This run uses the IHP SG13G2 PDK with a modified .lib file. The gates' delay, capacitance and power values were changed, so the results differ from those of the original IHP SG13G2. The other PDK files (.lef, .gds, wire RC) are unchanged.

### config.mk
export PLATFORM = ihp-sg13g2
export DESIGN_NAME = shift_unit
export DESIGN_NICKNAME = d
export VERILOG_FILES = /design/src/rtl/shift_unit.sv
export SDC_FILE = /design/constraint.sdc
export NUM_CORES = 1
export LEC_CHECK = 0
export ABC_CLOCK_PERIOD_IN_PS = 1200
export BUFFER_PORTS_ARGS = -buffer_cell sg13g2_buf_2
export CORE_MARGIN = 30
export CORE_UTILIZATION = 49
export CTS_CLUSTER_SIZE = 6
export DETAILED_ROUTE_END_ITERATION = 7
export GPL_ROUTABILITY_DRIVEN = 0
export GPL_TIMING_DRIVEN = 0
export HOLD_SLACK_MARGIN = 0.02
export LIB_FILES = /design/modified/sg13g2_stdcell_typ_1p20V_25C.lib
export PLACE_DENSITY = 0.78
export SKIP_LAST_GASP = 1
export SLEW_MARGIN = 10
export SYNTH_ARGS = -nofsm -noshare
export SYNTH_HDL_FRONTEND = slang
export SYNTH_SLANG_ARGS = --single-unit
### constraint.sdc
create_clock -name clk -period 1.2 [get_ports clk]
set_input_delay 0.12 -clock clk [delete_from_list [all_inputs] [get_ports clk]]
set_output_delay 0.12 -clock clk [all_outputs]
set_load 0.02 [all_outputs]
### src/rtl/shift_unit.sv
// shift_unit: sequential shift/rotate engine with valid/ready handshakes.
// It moves one bit position per clock, so any amount up to 2**AMT_W-1 costs
// amt cycles and no barrel shifter. Results are held in DONE until consumed.
module shift_unit #(
  parameter int WIDTH = 8,
  parameter int AMT_W = 3
) (
  input  logic             clk,
  input  logic             rst_n,
  input  logic             in_valid,
  output logic             in_ready,
  input  logic [WIDTH-1:0] in_data,
  input  logic [AMT_W-1:0] in_amt,
  input  logic [2:0]       in_mode,
  output logic             out_valid,
  input  logic             out_ready,
  output logic [WIDTH-1:0] out_data,
  output logic             out_carry
);

  typedef enum logic [1:0] {IDLE, BUSY, DONE} state_t;

  localparam logic [2:0] M_LSL = 3'b000;
  localparam logic [2:0] M_LSR = 3'b001;
  localparam logic [2:0] M_ASL = 3'b010;
  localparam logic [2:0] M_ASR = 3'b011;
  localparam logic [2:0] M_ROL = 3'b100;
  localparam logic [2:0] M_ROR = 3'b101;

  state_t           state_q;
  logic [WIDTH-1:0] data_q, shift_d;
  logic             carry_q, carry_d;
  logic [2:0]       mode_q;
  logic [AMT_W-1:0] cnt_q;
  logic             out_valid_q;
  logic [AMT_W-1:0] eff_amt;

  // Pass-through modes (11x) never shift, regardless of in_amt.
  assign eff_amt   = (in_mode[2:1] == 2'b11) ? '0 : in_amt;

  assign in_ready  = (state_q == IDLE);
  assign out_valid = out_valid_q;
  assign out_data  = data_q;
  assign out_carry = carry_q;

  // One-position step of the working register; carry is the bit that leaves
  // (or wraps) on this step.
  always_comb begin
    shift_d = data_q;
    carry_d = carry_q;
    case (mode_q)
      M_LSL, M_ASL: begin
        shift_d = {data_q[WIDTH-2:0], 1'b0};
        carry_d = data_q[WIDTH-1];
      end
      M_LSR: begin
        shift_d = {1'b0, data_q[WIDTH-1:1]};
        carry_d = data_q[0];
      end
      M_ASR: begin
        shift_d = {data_q[WIDTH-1], data_q[WIDTH-1:1]};
        carry_d = data_q[0];
      end
      M_ROL: begin
        shift_d = {data_q[WIDTH-2:0], data_q[WIDTH-1]};
        carry_d = data_q[WIDTH-1];
      end
      M_ROR: begin
        shift_d = {data_q[0], data_q[WIDTH-1:1]};
        carry_d = data_q[0];
      end
      default: ;
    endcase
  end

  // Control FSM: accept in IDLE, step in BUSY, hold result in DONE.
  always_ff @(posedge clk or negedge rst_n) begin
    if (!rst_n) begin
      state_q     <= IDLE;
      data_q      <= '0;
      carry_q     <= 1'b0;
      mode_q      <= '0;
      cnt_q       <= '0;
      out_valid_q <= 1'b0;
    end else begin
      case (state_q)
        IDLE: begin
          if (in_valid) begin
            data_q  <= in_data;
            mode_q  <= in_mode;
            cnt_q   <= eff_amt;
            carry_q <= 1'b0;
            if (eff_amt == '0) begin
              state_q     <= DONE;
              out_valid_q <= 1'b1;
            end else begin
              state_q <= BUSY;
            end
          end
        end
        BUSY: begin
          data_q  <= shift_d;
          carry_q <= carry_d;
          cnt_q   <= cnt_q - AMT_W'(1);
          if (cnt_q == AMT_W'(1)) begin
            state_q     <= DONE;
            out_valid_q <= 1'b1;
          end
        end
        DONE: begin
          if (out_ready) begin
            state_q     <= IDLE;
            out_valid_q <= 1'b0;
          end
        end
        default: begin
          state_q     <= IDLE;
          out_valid_q <= 1'b0;
        end
      endcase
    end
  end

endmodule

### ihp-sg13g2_excerpts/config.mk
# Some lines of ihp-sg13g2/config.mk
# A value set with ?= is a default, which the design's own settings replace.
export DONT_USE_CELLS += \
sg13g2_lgcp_1 \
sg13g2_sighold \
sg13g2_slgcp_1 \
sg13g2_dfrbp_2
export IO_PLACER_V ?= Metal2
export IO_PLACER_H ?= Metal3
export MIN_ROUTING_LAYER    ?= Metal2
export MAX_ROUTING_LAYER    ?= Metal5
### ihp-sg13g2_excerpts/tech.lef
# Some lines of ihp-sg13g2/lef/sg13g2_tech.lef
LAYER Metal1
  TYPE ROUTING ;
  DIRECTION HORIZONTAL ;
  PITCH 0.42 ;
  WIDTH 0.16 ;
END Metal1
LAYER Metal2
  TYPE ROUTING ;
  DIRECTION VERTICAL ;
  PITCH 0.48 ;
  WIDTH 0.20 ;
END Metal2
LAYER Metal3
  TYPE ROUTING ;
  DIRECTION HORIZONTAL ;
  PITCH 0.42 ;
  WIDTH 0.20 ;
END Metal3
LAYER Metal4
  TYPE ROUTING ;
  DIRECTION VERTICAL ;
  PITCH 0.48 ;
  WIDTH 0.20 ;
END Metal4
LAYER Metal5
  TYPE ROUTING ;
  DIRECTION HORIZONTAL ;
  PITCH 0.42 ;
  WIDTH 0.20 ;
END Metal5
# Some lines of ihp-sg13g2/lef/sg13g2_stdcell.lef
SITE CoreSite
  CLASS CORE ;
  SIZE 0.48 BY 3.78 ;
END CoreSite
### ihp-sg13g2_excerpts/setRC.tcl
# Some lines of ihp-sg13g2/setRC.tcl
# kohm/um and pF/um, for estimates until the routed wires are extracted.
set_layer_rc -layer Metal2 -resistance 2.53519E-03 -capacitance 1.69121E-04
set_layer_rc -layer Metal3 -resistance 1.54329E-03 -capacitance 1.82832E-04
set_layer_rc -layer Metal4 -resistance 6.31424E-04 -capacitance 1.66454E-04
set_layer_rc -layer Metal5 -resistance 6.84051E-04 -capacitance 8.57431E-05
set_wire_rc -signal -resistance 2.07259E-03 -capacitance 1.73072E-04
set_wire_rc -clock -resistance 2.48603E-03 -capacitance 1.44812E-04
### ihp-sg13g2_excerpts/modified/cells.lib
/* modified .lib (not the original values) */
/* Excerpt of the modified library that the flow read. Cells: for some kinds of gate, the type with
   the most instances after synthesis of run 1. Some cells of the worst setup path after layout of
   run 1 are included. Some of that path's arcs have their delay table, with only the index points
   near the path's slews and loads. Where several tables fit an arc's edges, the slowest sets its
   delay; tables that set no delay on this path are left out. The other tables are samples, cut to
   their first index points. Other cells, attributes and tables are omitted. */
/* /design/modified/sg13g2_stdcell_typ_1p20V_25C.lib (modified) */
library (sg13g2_stdcell_typ_1p20V_25C) {
  delay_model : table_lookup;
  capacitive_load_unit (1,pf);
  leakage_power_unit : "1pW";
  time_unit : "1ns";
  voltage_unit : "1V";
  nom_voltage : 1.2;
  power_lut_template (POWER_7x7ds1) {
    variable_1 : input_transition_time;
    variable_2 : total_output_net_capacitance;
  }
  lu_table_template (TIMING_DELAY_7x7ds1) {
    variable_1 : input_net_transition;
    variable_2 : total_output_net_capacitance;
  }
  power_lut_template (passive_POWER_7x1ds1) {
    variable_1 : input_transition_time;
  }
  cell (sg13g2_a21oi_1) {
    area : 9.072;
    cell_leakage_power : 80.1339;
    pin (Y) {
      direction : "output";
      function : "!((A1*A2)+B1)";
      timing () {
        related_pin : "A2";
        timing_sense : negative_unate;
        timing_type : combinational;
        cell_rise (TIMING_DELAY_7x7ds1) {
          index_1 ("0.0186, 0.0966");
          index_2 ("0.001, 0.0234");
          values ( \
            "0.054396, 0.184586", \
            "0.0822933, 0.217441" \
          );
        }
      }
      internal_power () {
        related_pin : "B1";
        rise_power (POWER_7x7ds1) {
          index_1 ("0.0186, 0.0966");
          index_2 ("0.001, 0.0234, 0.039");
          values ( \
            "0.00211659, 0.00253889, 0.00249994", \
            "0.00206049, 0.00230401, 0.00234934" \
          );
        }
      }
    }
    pin (A1) {
      direction : "input";
      capacitance : 0.00379754;
    }
    pin (A2) {
      direction : "input";
      capacitance : 0.00384236;
    }
    pin (B1) {
      direction : "input";
      capacitance : 0.00362665;
    }
  }
  cell (sg13g2_and2_1) {
    area : 9.072;
    cell_leakage_power : 114.216;
    pin (X) {
      direction : "output";
      function : "(A*B)";
    }
    pin (A) {
      direction : "input";
      capacitance : 0.00239001;
    }
    pin (B) {
      direction : "input";
      capacitance : 0.00238395;
    }
  }
  cell (sg13g2_and2_2) {
    area : 10.8864;
    pin (X) {
      direction : "output";
      function : "(A*B)";
      timing () {
        related_pin : "B";
        timing_sense : positive_unate;
        timing_type : combinational;
        cell_fall (TIMING_DELAY_7x7ds1) {
          index_1 ("0.0186, 0.0966, 0.174");
          index_2 ("0.001, 0.0468");
          values ( \
            "0.110256, 0.205973", \
            "0.168936, 0.265938", \
            "0.210499, 0.310508" \
          );
        }
      }
    }
    pin (A) {
      direction : "input";
      capacitance : 0.00238632;
    }
    pin (B) {
      direction : "input";
      capacitance : 0.00240003;
    }
  }
  cell (sg13g2_buf_4) {
    area : 14.5152;
    cell_leakage_power : 192.292;
    pin (X) {
      direction : "output";
      function : "A";
    }
    pin (A) {
      direction : "input";
      capacitance : 0.00418343;
    }
  }
  cell (sg13g2_buf_8) {
    area : 23.5872;
    pin (X) {
      direction : "output";
      function : "A";
      timing () {
        related_pin : "A";
        timing_sense : positive_unate;
        timing_type : combinational;
        cell_rise (TIMING_DELAY_7x7ds1) {
          index_1 ("0.0186, 0.0966");
          index_2 ("0.001, 0.1872");
          values ( \
            "0.0530769, 0.122275", \
            "0.0889946, 0.15931" \
          );
        }
      }
    }
    pin (A) {
      direction : "input";
      capacitance : 0.00967933;
    }
  }
  cell (sg13g2_dfrbpq_1) {
    area : 48.9888;
    cell_leakage_power : 505.411;
    pin (Q) {
      direction : "output";
      function : "IQ";
    }
    pin (CLK) {
      direction : "input";
      capacitance : 0.00268659;
      internal_power () {
        rise_power (passive_POWER_7x1ds1) {
          index_1 ("0.0186, 0.0966");
          values ( \
            "0.00916884, 0.00884821" \
          );
        }
      }
    }
    pin (D) {
      direction : "input";
      capacitance : 0.00137703;
    }
    pin (RESET_B) {
      direction : "input";
      capacitance : 0.00493406;
    }
    ff (IQ,IQN) {
      clear : "RESET_B'";
      clocked_on : "CLK";
      next_state : "D";
    }
  }
  cell (sg13g2_dfrbpq_2) {
    area : 50.8032;
    pin (Q) {
      direction : "output";
      function : "IQ";
      timing () {
        related_pin : "CLK";
        timing_sense : non_unate;
        timing_type : rising_edge;
        cell_fall (TIMING_DELAY_7x7ds1) {
          index_1 ("0.0186, 0.0966");
          index_2 ("0.001, 0.0468");
          values ( \
            "0.210163, 0.288753", \
            "0.25751, 0.336009" \
          );
        }
      }
    }
    pin (CLK) {
      direction : "input";
      capacitance : 0.00269569;
    }
    pin (D) {
      direction : "input";
      capacitance : 0.00138058;
    }
    pin (RESET_B) {
      direction : "input";
      capacitance : 0.0049768;
    }
    ff (IQ,IQN) {
      clear : "RESET_B'";
      clocked_on : "CLK";
      next_state : "D";
    }
  }
  cell (sg13g2_inv_1) {
    area : 5.4432;
    cell_leakage_power : 56.7029;
    pin (Y) {
      direction : "output";
      function : "!(A)";
      timing () {
        related_pin : "A";
        timing_sense : negative_unate;
        timing_type : combinational;
        cell_rise (TIMING_DELAY_7x7ds1) {
          index_1 ("0.0186, 0.0966, 0.174");
          index_2 ("0.001, 0.0234");
          values ( \
            "0.0339318, 0.14008", \
            "0.0657251, 0.210175", \
            "0.0816078, 0.265699" \
          );
        }
      }
    }
    pin (A) {
      direction : "input";
      capacitance : 0.00326889;
    }
  }
  cell (sg13g2_mux2_1) {
    area : 18.144;
    cell_leakage_power : 192.144;
    pin (X) {
      direction : "output";
      function : "(!S*A0)+(S*A1)";
      timing () {
        related_pin : "S";
        timing_sense : negative_unate;
        timing_type : combinational;
        when : "(A0 * !A1)";
        cell_fall (TIMING_DELAY_7x7ds1) {
          index_1 ("0.0186, 0.0966");
          index_2 ("0.001, 0.0234");
          values ( \
            "0.227315, 0.335682", \
            "0.282067, 0.390315" \
          );
        }
      }
      internal_power () {
        related_pin : "S";
        rise_power (POWER_7x7ds1) {
          index_1 ("0.0186, 0.0966, 0.174");
          index_2 ("0.001, 0.0234");
          values ( \
            "0.00571837, 0.00595814", \
            "0.00566082, 0.00588844", \
            "0.00564116, 0.00582418" \
          );
        }
      }
    }
    pin (A0) {
      direction : "input";
      capacitance : 0.00394838;
    }
    pin (A1) {
      direction : "input";
      capacitance : 0.00409615;
    }
    pin (S) {
      direction : "input";
      capacitance : 0.00717144;
    }
  }
  cell (sg13g2_nand2_1) {
    area : 7.2576;
    cell_leakage_power : 43.8726;
    pin (Y) {
      direction : "output";
      function : "!(A*B)";
      timing () {
        related_pin : "A";
        timing_sense : negative_unate;
        timing_type : combinational;
        cell_rise (TIMING_DELAY_7x7ds1) {
          index_1 ("0.0186, 0.0966, 0.174");
          index_2 ("0.001, 0.0234");
          values ( \
            "0.0304421, 0.116393", \
            "0.0585655, 0.173547", \
            "0.0726003, 0.218833" \
          );
        }
      }
    }
    pin (A) {
      direction : "input";
      capacitance : 0.00268391;
    }
    pin (B) {
      direction : "input";
      capacitance : 0.00276965;
    }
  }
  cell (sg13g2_nor2_1) {
    area : 7.2576;
    cell_leakage_power : 39.8033;
    pin (Y) {
      direction : "output";
      function : "!(A+B)";
    }
    pin (A) {
      direction : "input";
      capacitance : 0.00343597;
    }
    pin (B) {
      direction : "input";
      capacitance : 0.00329854;
    }
  }
  cell (sg13g2_nor2_2) {
    area : 10.8864;
    pin (Y) {
      direction : "output";
      function : "!(A+B)";
      timing () {
        related_pin : "B";
        timing_sense : negative_unate;
        timing_type : combinational;
        cell_rise (TIMING_DELAY_7x7ds1) {
          index_1 ("0.0186, 0.0966, 0.174");
          index_2 ("0.001, 0.0234");
          values ( \
            "0.0329246, 0.105276", \
            "0.05468, 0.141237", \
            "0.0658748, 0.17131" \
          );
        }
      }
    }
    pin (A) {
      direction : "input";
      capacitance : 0.00655775;
    }
    pin (B) {
      direction : "input";
      capacitance : 0.00633288;
    }
  }
  cell (sg13g2_o21ai_1) {
    area : 9.072;
    cell_leakage_power : 83.5824;
    pin (Y) {
      direction : "output";
      function : "!((A1+A2)*B1)";
      timing () {
        related_pin : "A1";
        timing_sense : negative_unate;
        timing_type : combinational;
        cell_rise (TIMING_DELAY_7x7ds1) {
          index_1 ("0.0186, 0.0966");
          index_2 ("0.001, 0.0234");
          values ( \
            "0.0848887, 0.284006", \
            "0.121092, 0.325161" \
          );
        }
      }
    }
    pin (A1) {
      direction : "input";
      capacitance : 0.00451788;
    }
    pin (A2) {
      direction : "input";
      capacitance : 0.0044764;
    }
    pin (B1) {
      direction : "input";
      capacitance : 0.0043009;
    }
  }
  cell (sg13g2_or2_1) {
    area : 9.072;
    cell_leakage_power : 67.788;
    pin (X) {
      direction : "output";
      function : "(A+B)";
      timing () {
        related_pin : "A";
        timing_sense : positive_unate;
        timing_type : combinational;
        cell_rise (TIMING_DELAY_7x7ds1) {
          index_1 ("0.0186, 0.0966, 0.174");
          index_2 ("0.001, 0.0234");
          values ( \
            "0.0975144, 0.21165", \
            "0.161808, 0.276848", \
            "0.20327, 0.319815" \
          );
        }
      }
    }
    pin (A) {
      direction : "input";
      capacitance : 0.00264156;
    }
    pin (B) {
      direction : "input";
      capacitance : 0.00245792;
    }
  }
}
(results with the modified .lib)
### Cells and area after synthesis of run 1, for the excerpt's cell types

Instances and area:

| library cell | count | total area (µm²) |
|---|---|---|
| a21oi_1 | 20 | 181.4 |
| dfrbpq_1 | 18 | 881.8 |
| nand2_1 | 16 | 116.1 |
| o21ai_1 | 11 | 99.8 |
| nor2_1 | 10 | 72.6 |
| mux2_1 | 9 | 163.3 |
| inv_1 | 6 | 32.7 |
| buf_4 | 2 | 29.0 |
| nor2_2 | 2 | 21.8 |
| and2_1 | 2 | 18.1 |
| or2_1 | 2 | 18.1 |
| buf_8 | 1 | 23.6 |
| and2_2 | 1 | 10.9 |
| other types (14) | 34 | 368.2 |
| all cells | 134 | 2037.5 |

### Slew, load and delay along the final worst setup path of run 1

Extracted parasitics: loads include the wires, and delays are computed at the effective capacitance, not at the whole load.

| launch | value |
|---|---|
| path type | register to register |
| clock arrival at the launching flip-flop | 0.1872 ns |

Arcs:

| library cell | arc | transitions | wire delay to the input (ns) | input transition (ns) | output load (pF) | cell delay (ns) |
|---|---|---|---|---|---|---|
| dfrbpq_2 | CLK->Q | rise->fall | 0.0000 | 0.0566 | 0.0234 | 0.2715 |
| and2_2 | B->X | fall->fall | 0.0003 | 0.0610 | 0.0197 | 0.1814 |
| nor2_2 | B->Y | fall->rise | 0.0002 | 0.0664 | 0.0109 | 0.0821 |
| buf_8 | A->X | rise->rise | 0.0001 | 0.0716 | 0.0647 | 0.1004 |
| mux2_1 | S->X | rise->fall | 0.0022 | 0.0436 | 0.0052 | 0.2651 |
| a21oi_1 | A2->Y | fall->rise | 0.0000 | 0.0695 | 0.0030 | 0.0846 |

| end of the path | value |
|---|---|
| arrival time | 1.1751 ns |
| required time | 1.2291 ns |
| setup slack | 0.0540 ns |

(results with the modified .lib)
==> qor.csv, run 1 <==
stage;metric;value;unit
outcome;status;finished clean;
cts;CTS tree;built;
synthesis;synth top area cells;dfrbpq_1 43%, a21oi_1 8.9%, mux2_1 8.0%;
route;DR iter-0 viols;72;
job;Max-cap violations;0;
synthesis;top-count cell post-synth;a21oi_1;
route;average wire per standard cell;26.58;um
route;WL final;4918;um
sta;FMAX;0.8726;GHz
sta;Final min period;1.146;ns
finish;cell area after layout;2551;um^2
sta;Final period util;95.50;%
cts;maximum clock path buffer count;2;
cts;H-tree Lvls;2;
cts;CTS Hold Bufs;0;
setup_path;critical path startpoint category;flip-flop;
setup_path;Critical Path Start;mode_q[1]$_DFFE_PN0P_;
setup_path;critical path peak fanout;7;
synthesis;Synth Instances;134;
setup_path;Crit path max-delay family;flip-flops;
route;Final ANT Viol Nets;0;
grt;initial antenna violation count;0;
sta;Hold Fails Final Rpt;0;
hold_path;hold crit path type;in2async;
route;drt drc;0;
place;Placed Cells incl. Taps;168;
finish;Final #Nets;203;
route;vias per cell;6.065;
place;number of port buffers;28;
route;via count;1122;
pwr;Max rail drop VDD;0.005164;V
finish;share of layout cells above drive strength 1;32.97;%
synthesis;cell taking the most area after synthesis;dfrbpq_1;
setup_path;crit path max-delay cell type;dfrbpq_2;
finish;diodes inserted;0;
cts;worst-skew pair later-pin latency;0.19;ns
setup_path;Worst EP arrival;1.18;ns
die;die area;15500;um^2
die;Die W;124.5;um
die;FP Rows;16;
grt;first-pass GRT wire length;7545;um
route;drt pass-1 iters;4;
die;Chip Height;124.5;um
setup_path;CP Class;reg2reg;
finish;filler cell count;187;
synthesis;synth warn;1;
setup_path;crit path cell chain;and2_2 > nor2_2 > buf_8 > mux2_1 > a21oi_1;
die;CORE AREA;3861;um^2
finish;Area Overhead vs Synth;25.20;%
grt;pin count of the biggest net entering global routing;9;
route;WL Metal4;183;um
sta;max-fanout violation count;0;
finish;Core Util, Final;66.07;%
die;I/O pin count;29;
cts;CTS buffer count;5;
grt;total global routing track utilization;4.454;%
synthesis;share of Yosys cell area claimed by the top area cell type;43.28;%
sta;worst slew pin tran;0.2390;ns
place;Final HPWL DP;3695;um
setup_path;max incr delay on CP;0.27;ns
sta;max-slew violations;0;
route;WL Metal3;2040;um
route;WL Metal2;2694;um
setup_path;Req. time, crit path;1.23;ns
synthesis;Synth top cells by count;20 x a21oi_1, 18 x dfrbpq_1, 16 x nand2_1;
sta;Worst Clk Skew;0.007149;ns
grt;number of global-route vias before repair;1138;
synthesis;Mapped Nets;152;
setup_path;RR Startpoint;mode_q[1]$_DFFE_PN0P_;
pwr;Leakage;82.84;nW
setup_path;crit path buf inv count;1;
cts;clk slew on worst S/H paths;0.06;ns
synthesis;Synth Register Bits;18;
synthesis;mean area per synthesized cell;15.21;um^2
die;Starting Density;52.77;%
synthesis;register area share after synthesis;43.28;%
finish;Multi-input gate area;1072;um^2
finish;fin cells;185;
sta;final setup violation count;0;
grt;grt total ovfl;0;
cts;# clock sinks;18;
die;n_taps;0;
sta;relative slew slack;90.47;%
place;DP Area;2335;um^2
setup_path;Setup crit end kind;flip-flop;
finish;register area;887.2;um^2
synthesis;Netlist cell types;27;
synthesis;Synth Cell Area;2038;um^2
pwr;Pwr Density;1102;nW/um^2
cts;clock root buffer;buf_2;
synthesis;ys flop type;dfrbpq_1;
-- state kept, by name (all words and copies together), names as in the netlist --
signal,count
out_valid,1
out_carry,1
mode_q,3
out_data,8
cnt_q,3
state_q,2
-- cell families after synthesis --
group / count (synthesis) / synth area share, %
and+or+nand+nor: 56 / 23.78
AOI/OAI and AO/OA: 39 / 18.87
DFF: 18 / 43.28
buffers and inverters: 11 / 5.076
muxes: 10 / 8.994
-- final cells by class --
cell class / instances / share of cell area, %
flip-flops and latches: 18 / 34.78
clock buffers: 7 / 2.489
multi-input cells: 105 / 42.03
inverters: 7 / 1.707
plain buffers: 4 / 2.418
repair buffers: 44 / 16.57
-- final timing paths --
path                                      endpoint  slack, ns  cells past startpoint
hold / removal             out_data[6]$_DFFE_PN0P_       0.15                      1
hold reg to reg            out_data[4]$_DFFE_PN0P_       0.40                      2
min in group clk             mode_q[0]$_DFFE_PN0P_       0.20                      2
max in group asynchronous  out_data[0]$_DFFE_PN0P_       0.74                      2
setup reg to reg           out_data[4]$_DFFE_PN0P_       0.05                      5
setup / recovery           out_data[4]$_DFFE_PN0P_       0.05                      5
-- repair_timing --
item                                    CTS  global route
endpoints found under the setup margin   15            11
setup buffers                             6             4
pin swaps                                 2             3
resized for setup                         6             9
-- routing by layer --
| layer | GRT usage (%) | vias up | share of wire, % |
|---|---|---|---|
| Metal5 | 0 | - | 0 |
| Metal2 | 12.22 | 504 | 55 |
| Metal4 | 0 | 0 | 3.7 |
| Metal3 | 6.277 | 44 | 41 |
| Metal1 | - | 574 | - |
-- layout by cell type (no fill, tap or decap), drive strengths merged --
master,netlist,final
a21o,3,3
a21oi,20,20
a221oi,3,3
a22oi,2,2
and2,3,3
and3,1,1
buf,4,55
dfrbpq,18,18
inv,7,7
mux2,10,10
nand2,17,17
nand2b,12,12
nand3,1,1
nor2,12,12
nor2b,5,5
nor3,3,3
o21ai,11,11
or2,2,2
-- per-stage QoR --
stage                     hold slack, ns  setup WS [ns]  setup TNS, ns  power, mW
after global routing              0.1298       -0.01500       -0.01500      2.999
final                             0.1524        0.05396              0      2.812
after global placement            0.3775        -0.1122        -0.5584      2.320
after floorplan                   0.2422        0.02262              0      1.993
after detailed placement          0.3493        -0.2220         -1.828      2.390
after CTS                         0.1499      -0.005446      -0.005446      2.734
-- where the power goes --
group,total (mW),internal (mW),switching (mW)
Sequential,1.20,1.02,0.184
Combinational,1.37,0.578,0.788
Clock,0.243,0.109,0.134
Total,2.81,1.71,1.11
Power figures use the tool's default switching activity.
==> run 2: changes to the inputs <==
Settings changed: REMOVE_ABC_BUFFERS from default to 1.
(results with the modified .lib)
==> run 2 against run 1 <==
  * Die area is the same
  * Combinational power barely moved
  * Final cell count rose by 2.2%
  * Count of clock-buffer cells in the layout is the same
  * Global-route usage is 0.26 points lower
  * Sequential power about the same
  * Worst setup slack about the same
  * Sequential share of layout area is 0.13 points lower
  * Critical path type unchanged
==> qor.csv, run 2 (synthesis results as in run 1) <==
stage;metric;value;unit;change
sta;max-slew violations;0;;unchanged
hold_path;hold crit path type;in2async;;unchanged
grt;pin count of the biggest net entering global routing;9;;unchanged
finish;register area;890.9;um^2;was 887.2 um^2
job;Max-cap violations;0;;unchanged
pwr;sequential power share;42.7;%;was 42.8%
sta;worst slew pin tran;0.2428;ns;was 0.2390 ns
sta;Hold Fails Final Rpt;0;;unchanged
cts;worst-skew pair later-pin latency;0.18;ns;was 0.19 ns
cts;clk slew on worst S/H paths;0.06;ns;about the same
route;vias per cell;6.053;;was 6.065
finish;share of layout cells above drive strength 1;33.33;%;was 32.97%
die;CORE AREA;3861;um^2;unchanged
place;Placed Cells incl. Taps;167;;was 168
finish;most frequent cells in the layout;37 x buf_2, 20 x a21oi_1, 17 x buf_1, 13 x dfrbpq_1, 12 x nand2_1;;was 39 x buf_2, 20 x a21oi_1, 16 x nand2_1, 15 x dfrbpq_1, 11 x o21ai_1
finish;max reg flops;8;;unchanged
sta;Worst Clk Skew;0.01133;ns;was 0.007149 ns
die;n_taps;0;;unchanged
grt;initial antenna violation count;0;;unchanged
finish;Multi-input gate area;1087;um^2;was 1072 um^2
pwr;Pwr Density;1093;nW/um^2;was 1102 nW/um^2
finish;diodes inserted;0;;unchanged
pwr;Gate power share;48.5;%;was 48.6%
finish;filler cell count;201;;was 187
route;drt pass-1 iters;4;;unchanged
sta;final setup margin;0.05418;ns;was 0.05396 ns
place;Final HPWL DP;3650;um;was 3695 um
cts;CTS Hold Bufs;0;;unchanged
setup_path;Req. time, crit path;1.22;ns;was 1.23 ns
die;FP Rows;16;;unchanged
route;average wire per standard cell;25.24;um;was 26.58 um
setup_path;critical path peak fanout;5;;was 7
finish;Area Overhead vs Synth;26.18;%;was 25.20%
finish;commonest non-fill, non-tap cell in the layout;buf_2;;unchanged
die;Die W;124.5;um;unchanged
grt;total global routing track utilization;4.191;%;was 4.454%
cts;maximum clock path buffer count;2;;unchanged
sta;RSZ-0062 raised after global routing;true;;
cts;CTS tree;built;;unchanged
setup_path;critical path startpoint category;flip-flop;;unchanged
setup_path;worst r2r path cells;5;;unchanged
pwr;Clock Power Share;8.8;%;was 8.6%
route;WL final;4771;um;was 4918 um
place;Setup WS pre-CTS;-0.2560;ns;was -0.2220 ns
setup_path;CP Class;reg2reg;;unchanged
sta;max-fanout violation count;0;;unchanged
sta;final setup violation count;0;;unchanged
sta;relative slew slack;90.32;%;was 90.47%
pwr;Int Pwr;1.702;mW;was 1.705 mW
die;I/O pin count;29;;unchanged
pwr;Psw;1.108;mW;was 1.106 mW
route;via count;1144;;was 1122
pwr;Switching Share;39.43;%;was 39.34%
finish;Final #Nets;207;;was 203
die;Chip Height;124.5;um;unchanged
cts;clock root buffer;buf_2;;unchanged
cts;CTS buffer count;5;;unchanged
pwr;Leakage;78.99;nW;was 82.84 nW
die;die area;15500;um^2;unchanged
grt;grt total ovfl;0;;unchanged
route;Final ANT Viol Nets;0;;unchanged
outcome;status;finished clean;;unchanged
place;number of port buffers;28;;unchanged
sta;Final min period;1.146;ns;about the same
die;Starting Density;52.77;%;unchanged
cts;# clock sinks;18;;unchanged
route;DR iter-0 viols;112;;was 72
setup_path;Setup crit end kind;flip-flop;;unchanged
finish;Core Util, Final;66.59;%;was 66.07%
sta;Final period util;95.48;%;was 95.50%
cts;H-tree Lvls;2;;unchanged
sta;FMAX;0.8727;GHz;was 0.8726 GHz
grt;first-pass GRT wire length;7207;um;was 7545 um
setup_path;Worst EP arrival;1.16;ns;was 1.18 ns
finish;fin cells;189;;was 185
route;drt drc;0;;unchanged
grt;number of global-route vias before repair;1103;;was 1138
pwr;Max rail drop VDD;0.007246;V;was 0.005164 V
==> run 2: changes by cell type in the layout (fill, tap and decap cells not counted) <==
cell	change
buf_1	+8
nand2_1	-4
nand2_2	+4
buf_2	-2
dfrbpq_1	-2
dfrbpq_2	+2
buf_4	-1
buf_8	-1
==> run 2: worst paths after layout <==
path                                                end  slack (ns)                    start
worst max-delay path             state_q[1]$_DFFE_PN0P_        0.05     cnt_q[1]$_DFFE_PN0P_
worst min-delay path            out_data[4]$_DFFE_PN0P_        0.15                    rst_n
worst max register to register   state_q[1]$_DFFE_PN0P_        0.05     cnt_q[1]$_DFFE_PN0P_
worst min register to register  out_data[3]$_DFFE_PN0P_        0.42  out_data[3]$_DFFE_PN0P_
max in group asynchronous         mode_q[0]$_DFFE_PN0P_        0.74                    rst_n
min in group clk                  mode_q[0]$_DFFE_PN0P_        0.21               in_mode[0]
==> run 2: power groups by stage <==
stage	Sequential (mW)	Clock [mW]	Combinational [mW]
2_1_floorplan	1.31	0	0.618
3_3_place_gp	1.28	0	0.975
3_5_place_dp	1.21	0	1.13
4_1_cts	1.21	0.252	1.29
5_1_grt	1.23	0.277	1.49
6_report	1.20	0.246	1.36
==> run 2: stage by stage <==
step | cell area, um^2 | hold slack, ns | TNS [ns] | power (mW)
after floorplan | 1978 | 0.2422 | -0.3690 | 1.928
after global placement | 2232 | 0.3747 | -3.117 | 2.250
after detailed placement | 2297 | 0.3459 | -2.146 | 2.339
after CTS | 2502 | 0.1487 | -0.002648 | 2.745
final | 2571 | 0.1498 | 0 | 2.809
after global routing | 2571 | 0.1336 | -0.01605 | 2.991
==> run 2: worst max-delay path, cell delays in order, from the launching register on <==
cell and delay, ns:
dfrbpq_1 0.28, nand2b_1 0.17, o21ai_1 0.26, buf_1 0.12, nand2_1 0.08, a21oi_1 0.08
==> run 2: area by class of cell <==
class	count	area share (%)
timing repair buffer	52	18.91
inverter	7	1.694
clock buffer	7	2.470
sequential	18	34.65
multi-input combinational	105	42.27
==> run 2: metal layers <==
metal   wire length, um  track usage, %  part of all wire, %
Metal4              210         0.02923                  4.4
Metal3             1890           5.981                   40
Metal5                0               0                    0
Metal2             2671           11.37                   56
==> run 2: what timing repair did <==
action | 4_1_cts | 5_1_grt
gates resized for setup | 16 | 8
setup endpoints to repair | 18 | 17
pin swaps | 3 | 3
setup buffers | 10 | 6
endpoints found under the hold margin | 0 | 0
==> run 3: changes to the inputs <==
Settings changed: ABC_AREA from default to 1, CORE_MARGIN 30 to default, CORE_UTILIZATION 49 to 48, PLACE_DENSITY 0.78 to 0.77, SLEW_MARGIN 10 to 20.
(results with the modified .lib)
==> run 3 against run 2 <==
  * Count of clock-buffer cells in the layout unchanged
  * Combinational power up 12%
  * Worst setup slack lost 0.012 ns
  * Critical path depth rose by 4
  * Total power grew 4.8%
  * Non-clock buffer count down 1
  * Die area fell by 37%
  * Final cell count grew 3.7%
  * Area after synthesis shrank 5.2%
  * Core utilization decreased by 1.1 points
  * Critical path type unchanged
  * Largest cell class unchanged
==> qor.csv, run 3 <==
stage;metric;value;unit;change
outcome;status;finished clean;;unchanged
synthesis;synth top area cells;dfrbpq_1 46%, nand2_1 12%, a21oi_1 8.0%;;was dfrbpq_1 43%, a21oi_1 8.9%, mux2_1 8.0%
synthesis;Netlist cell types;21;;was 27
sta;RSZ-0062 raised after global routing;true;;unchanged
synthesis;top-count cell post-synth;nand2_1;;was a21oi_1
finish;Final #Nets;214;;was 207
finish;filler cell count;206;;was 201
sta;relative slew slack;90.77;%;was 90.32%
die;n_taps;0;;unchanged
route;drt drc;0;;unchanged
grt;number of global-route vias before repair;1055;;was 1103
grt;pin count of the biggest net entering global routing;9;;unchanged
setup_path;max incr delay on CP;0.27;ns;was 0.28 ns
sta;final setup margin;0.04252;ns;was 0.05418 ns
setup_path;crit path cell chain;buf_1 > nor2_2 > nand2_2 > inv_4 > nor2_2 > buf_4 > a21oi_2 > nand2_1 > nand2_1;;was nand2b_1 > o21ai_1 > buf_1 > nand2_1 > a21oi_1
finish;share of layout cells above drive strength 1;35.20;%;was 33.33%
route;Final ANT Viol Nets;0;;unchanged
route;WL final;4060;um;was 4771 um
sta;Final period util;96.46;%;was 95.48%
sta;final setup violation count;0;;unchanged
route;via count;1088;;was 1144
die;Die W;98.45;um;was 124.5 um
die;I/O pin count;29;;unchanged
cts;# clock sinks;18;;unchanged
synthesis;Synth Register Bits;18;;unchanged
grt;first-pass GRT wire length;6372;um;was 7207 um
grt;total global routing track utilization;6.197;%;was 4.191%
job;Max-cap violations;0;;unchanged
sta;Fin Setup TNS;0;ns;unchanged
route;DR iter-0 viols;64;;was 112
route;vias per cell;5.551;;was 6.053
synthesis;synth warn;1;;unchanged
setup_path;Worst EP arrival;1.19;ns;was 1.16 ns
cts;H-tree Lvls;2;;unchanged
synthesis;Synth Instances;140;;was 134
finish;commonest non-fill, non-tap cell in the layout;buf_2;;unchanged
sta;worst slew pin tran;0.2313;ns;was 0.2428 ns
die;CORE AREA;3803;um^2;was 3861 um^2
setup_path;Req. time, crit path;1.24;ns;was 1.22 ns
hold_path;hold crit path type;in2reg;;was in2async
finish;Core Util, Final;65.51;%;was 66.59%
pwr;Max rail drop VDD;0.01437;V;was 0.007246 V
finish;most frequent cells in the layout;40 x buf_2, 28 x nand2_1, 17 x inv_1, 16 x a21oi_1, 15 x dfrbpq_1;;was 37 x buf_2, 20 x a21oi_1, 17 x buf_1, 13 x dfrbpq_1, 12 x nand2_1
synthesis;share of Yosys cell area claimed by the top area cell type;45.64;%;was 43.28%
cts;clock root buffer;buf_2;;unchanged
cts;CTS Hold Bufs;0;;unchanged
pwr;Pwr Density;1182;nW/um^2;was 1093 nW/um^2
place;Final HPWL DP;2989;um;was 3650 um
cts;CTS tree;built;;unchanged
setup_path;critical path peak fanout;8;;was 5
sta;max-slew violations;0;;unchanged
synthesis;register area share after synthesis;45.64;%;was 43.28%
finish;Area Overhead vs Synth;28.92;%;was 26.18%
sta;final hold slack;0.1256;ns;was 0.1498 ns
place;number of port buffers;28;;unchanged
sta;FMAX;0.8639;GHz;was 0.8727 GHz
pwr;Leakage;77.83;nW;was 78.99 nW
synthesis;Synth top cells by count;31 x nand2_1, 18 x dfrbpq_1, 17 x a21oi_1, 17 x inv_1, 14 x nor2_1;;was 20 x a21oi_1, 18 x dfrbpq_1, 16 x nand2_1
die;Starting Density;50.81;%;was 52.77%
synthesis;ys flop type;dfrbpq_1;;unchanged
setup_path;crit path max-delay cell type;dfrbpq_2;;was dfrbpq_1
cts;CTS buffer count;5;;unchanged
setup_path;CP Class;reg2reg;;unchanged
synthesis;Simple-Gate Fraction of Synth Area;27.70;%;was 23.78%
setup_path;Crit path max-delay family;simple AND/OR/NAND/NOR gates;;was compound AO/OA/AOI/OAI gates
grt;grt total ovfl;0;;unchanged
place;Setup WS pre-CTS;-0.3746;ns;was -0.2560 ns
cts;clk slew on worst S/H paths;0.05;ns;was 0.06 ns
synthesis;mux share of post-synthesis cell area;0.9391;%;was 8.994%
sta;max-fanout violation count;0;;unchanged
sta;Worst Clk Skew;0.004415;ns;was 0.01133 ns
synthesis;mean area per synthesized cell;13.80;um^2;was 15.21 um^2
cts;worst-skew pair later-pin latency;0.19;ns;was 0.18 ns
pwr;Power Total;2.944;mW;was 2.809 mW
grt;initial antenna violation count;0;;unchanged
route;drt pass-1 iters;4;;unchanged
finish;diodes inserted;0;;unchanged
die;die area;9692;um^2;was 15500 um^2
synthesis;main combinational cell family by area after synthesis;simple AND/OR/NAND/NOR gates;;unchanged
synthesis;cell taking the most area after synthesis;dfrbpq_1;;unchanged
sta;Final min period;1.157;ns;was 1.146 ns
synthesis;Synth Cell Area;1932;um^2;was 2038 um^2
die;Chip Height;98.45;um;was 124.5 um
cts;maximum clock path buffer count;2;;unchanged
synthesis;xor/xnor cell area share of the yosys netlist;0;%;unchanged
synthesis;post-synthesis compound-gate area fraction;18.02;%;was 18.87%
finish;max reg flops;8;;unchanged
die;FP Rows;16;;unchanged
setup_path;crit path buf inv count;3;;was 1
setup_path;critical path startpoint category;flip-flop;;unchanged
route;average wire per standard cell;20.71;um;was 25.24 um
setup_path;Setup crit end kind;flip-flop;;unchanged
sta;Hold Fails Final Rpt;0;;unchanged
run 3: cell types whose count changed in the layout (fill, tap and decap cells not counted), sizes merged, moves of 3 or more:
| cell | delta |
|---|---|
| nand2 | +17 |
| inv | +12 |
| mux2 | -9 |
| nand2b | -8 |
| o21ai | -6 |
| a22oi | +5 |
| nor2 | +5 |
| a21o | -3 |
| a221oi | -3 |
| and2 | -3 |
| nand3 | +3 |
| nor2b | -3 |
run 3: final timing paths:
check,start,to,slack [ns],depth (start not counted)
min in group asynchronous,rst_n,out_data[7]$_DFFE_PN0P_,0.29,2
min reg2reg,out_valid$_DFFE_PN0P_,out_valid$_DFFE_PN0P_,0.39,2
max,state_q[0]$_DFFE_PN0P_,out_data[0]$_DFFE_PN0P_,0.04,9
max reg2reg,state_q[0]$_DFFE_PN0P_,out_data[0]$_DFFE_PN0P_,0.04,9
max in group asynchronous,rst_n,out_carry$_DFFE_PN0P_,0.60,3
min,in_mode[1],mode_q[1]$_DFFE_PN0P_,0.13,3
run 3: metal layers:
layer	part of all wire (%)	GRT usage [%]	wire, um	vias up
Metal5	0	0	0	-
Metal2	53	15.82	2143	476
Metal4	3.3	0	135	0
Metal3	44	9.742	1780	25
Metal1	-	-	-	587
run 3: power by group:
group          switching [mW]  internal (mW)
registers               0.163           1.02
logic                   0.928          0.594
clock network           0.132          0.109
total                    1.22           1.72
run 3: final cells by class:
| type | instances | area [um^2] | share of cell area, % |
|---|---|---|---|
| Multi-Input combinational cell | 101 | 925.3 | 37.14 |
| Timing Repair Buffer | 51 | 500.8 | 20.10 |
| Sequential cell | 18 | 887.2 | 35.62 |
| Clock buffer | 7 | 63.50 | 2.549 |
| Inverter | 19 | 114.3 | 4.588 |
run 3: through the flow:
step | std cells | area [um^2]
2_1_floorplan | 138 | 1894
3_3_place_gp | 166 | 2148
3_5_place_dp | 175 | 2214
4_1_cts | 184 | 2339
5_1_grt | 196 | 2491
6_report | 196 | 2491
run 3: what timing repair did:
action,CTS,global route
setup buffers,3,12
pin swaps,2,2
gates cloned,0,0
endpoints found under the setup margin,12,13
hold endpoints to repair,0,0
resized for setup,9,15
run 3: tightest hold or removal path, cell delays in order:
cell and delay, ns:
buf_2 0.06, nor2_1 0.06, a21oi_1 0.03
run 3: cells by family (layout without fill, tap and decap cells):
| family | Yosys count | in the layout |
|---|---|---|
| flip-flops | 18 | 18 |
| buffers and inverters | 21 | 77 |
| AO/OA/AOI/OAI | 34 | 34 |
| AND/OR/NAND/NOR | 66 | 66 |
| multiplexers | 1 | 1 |
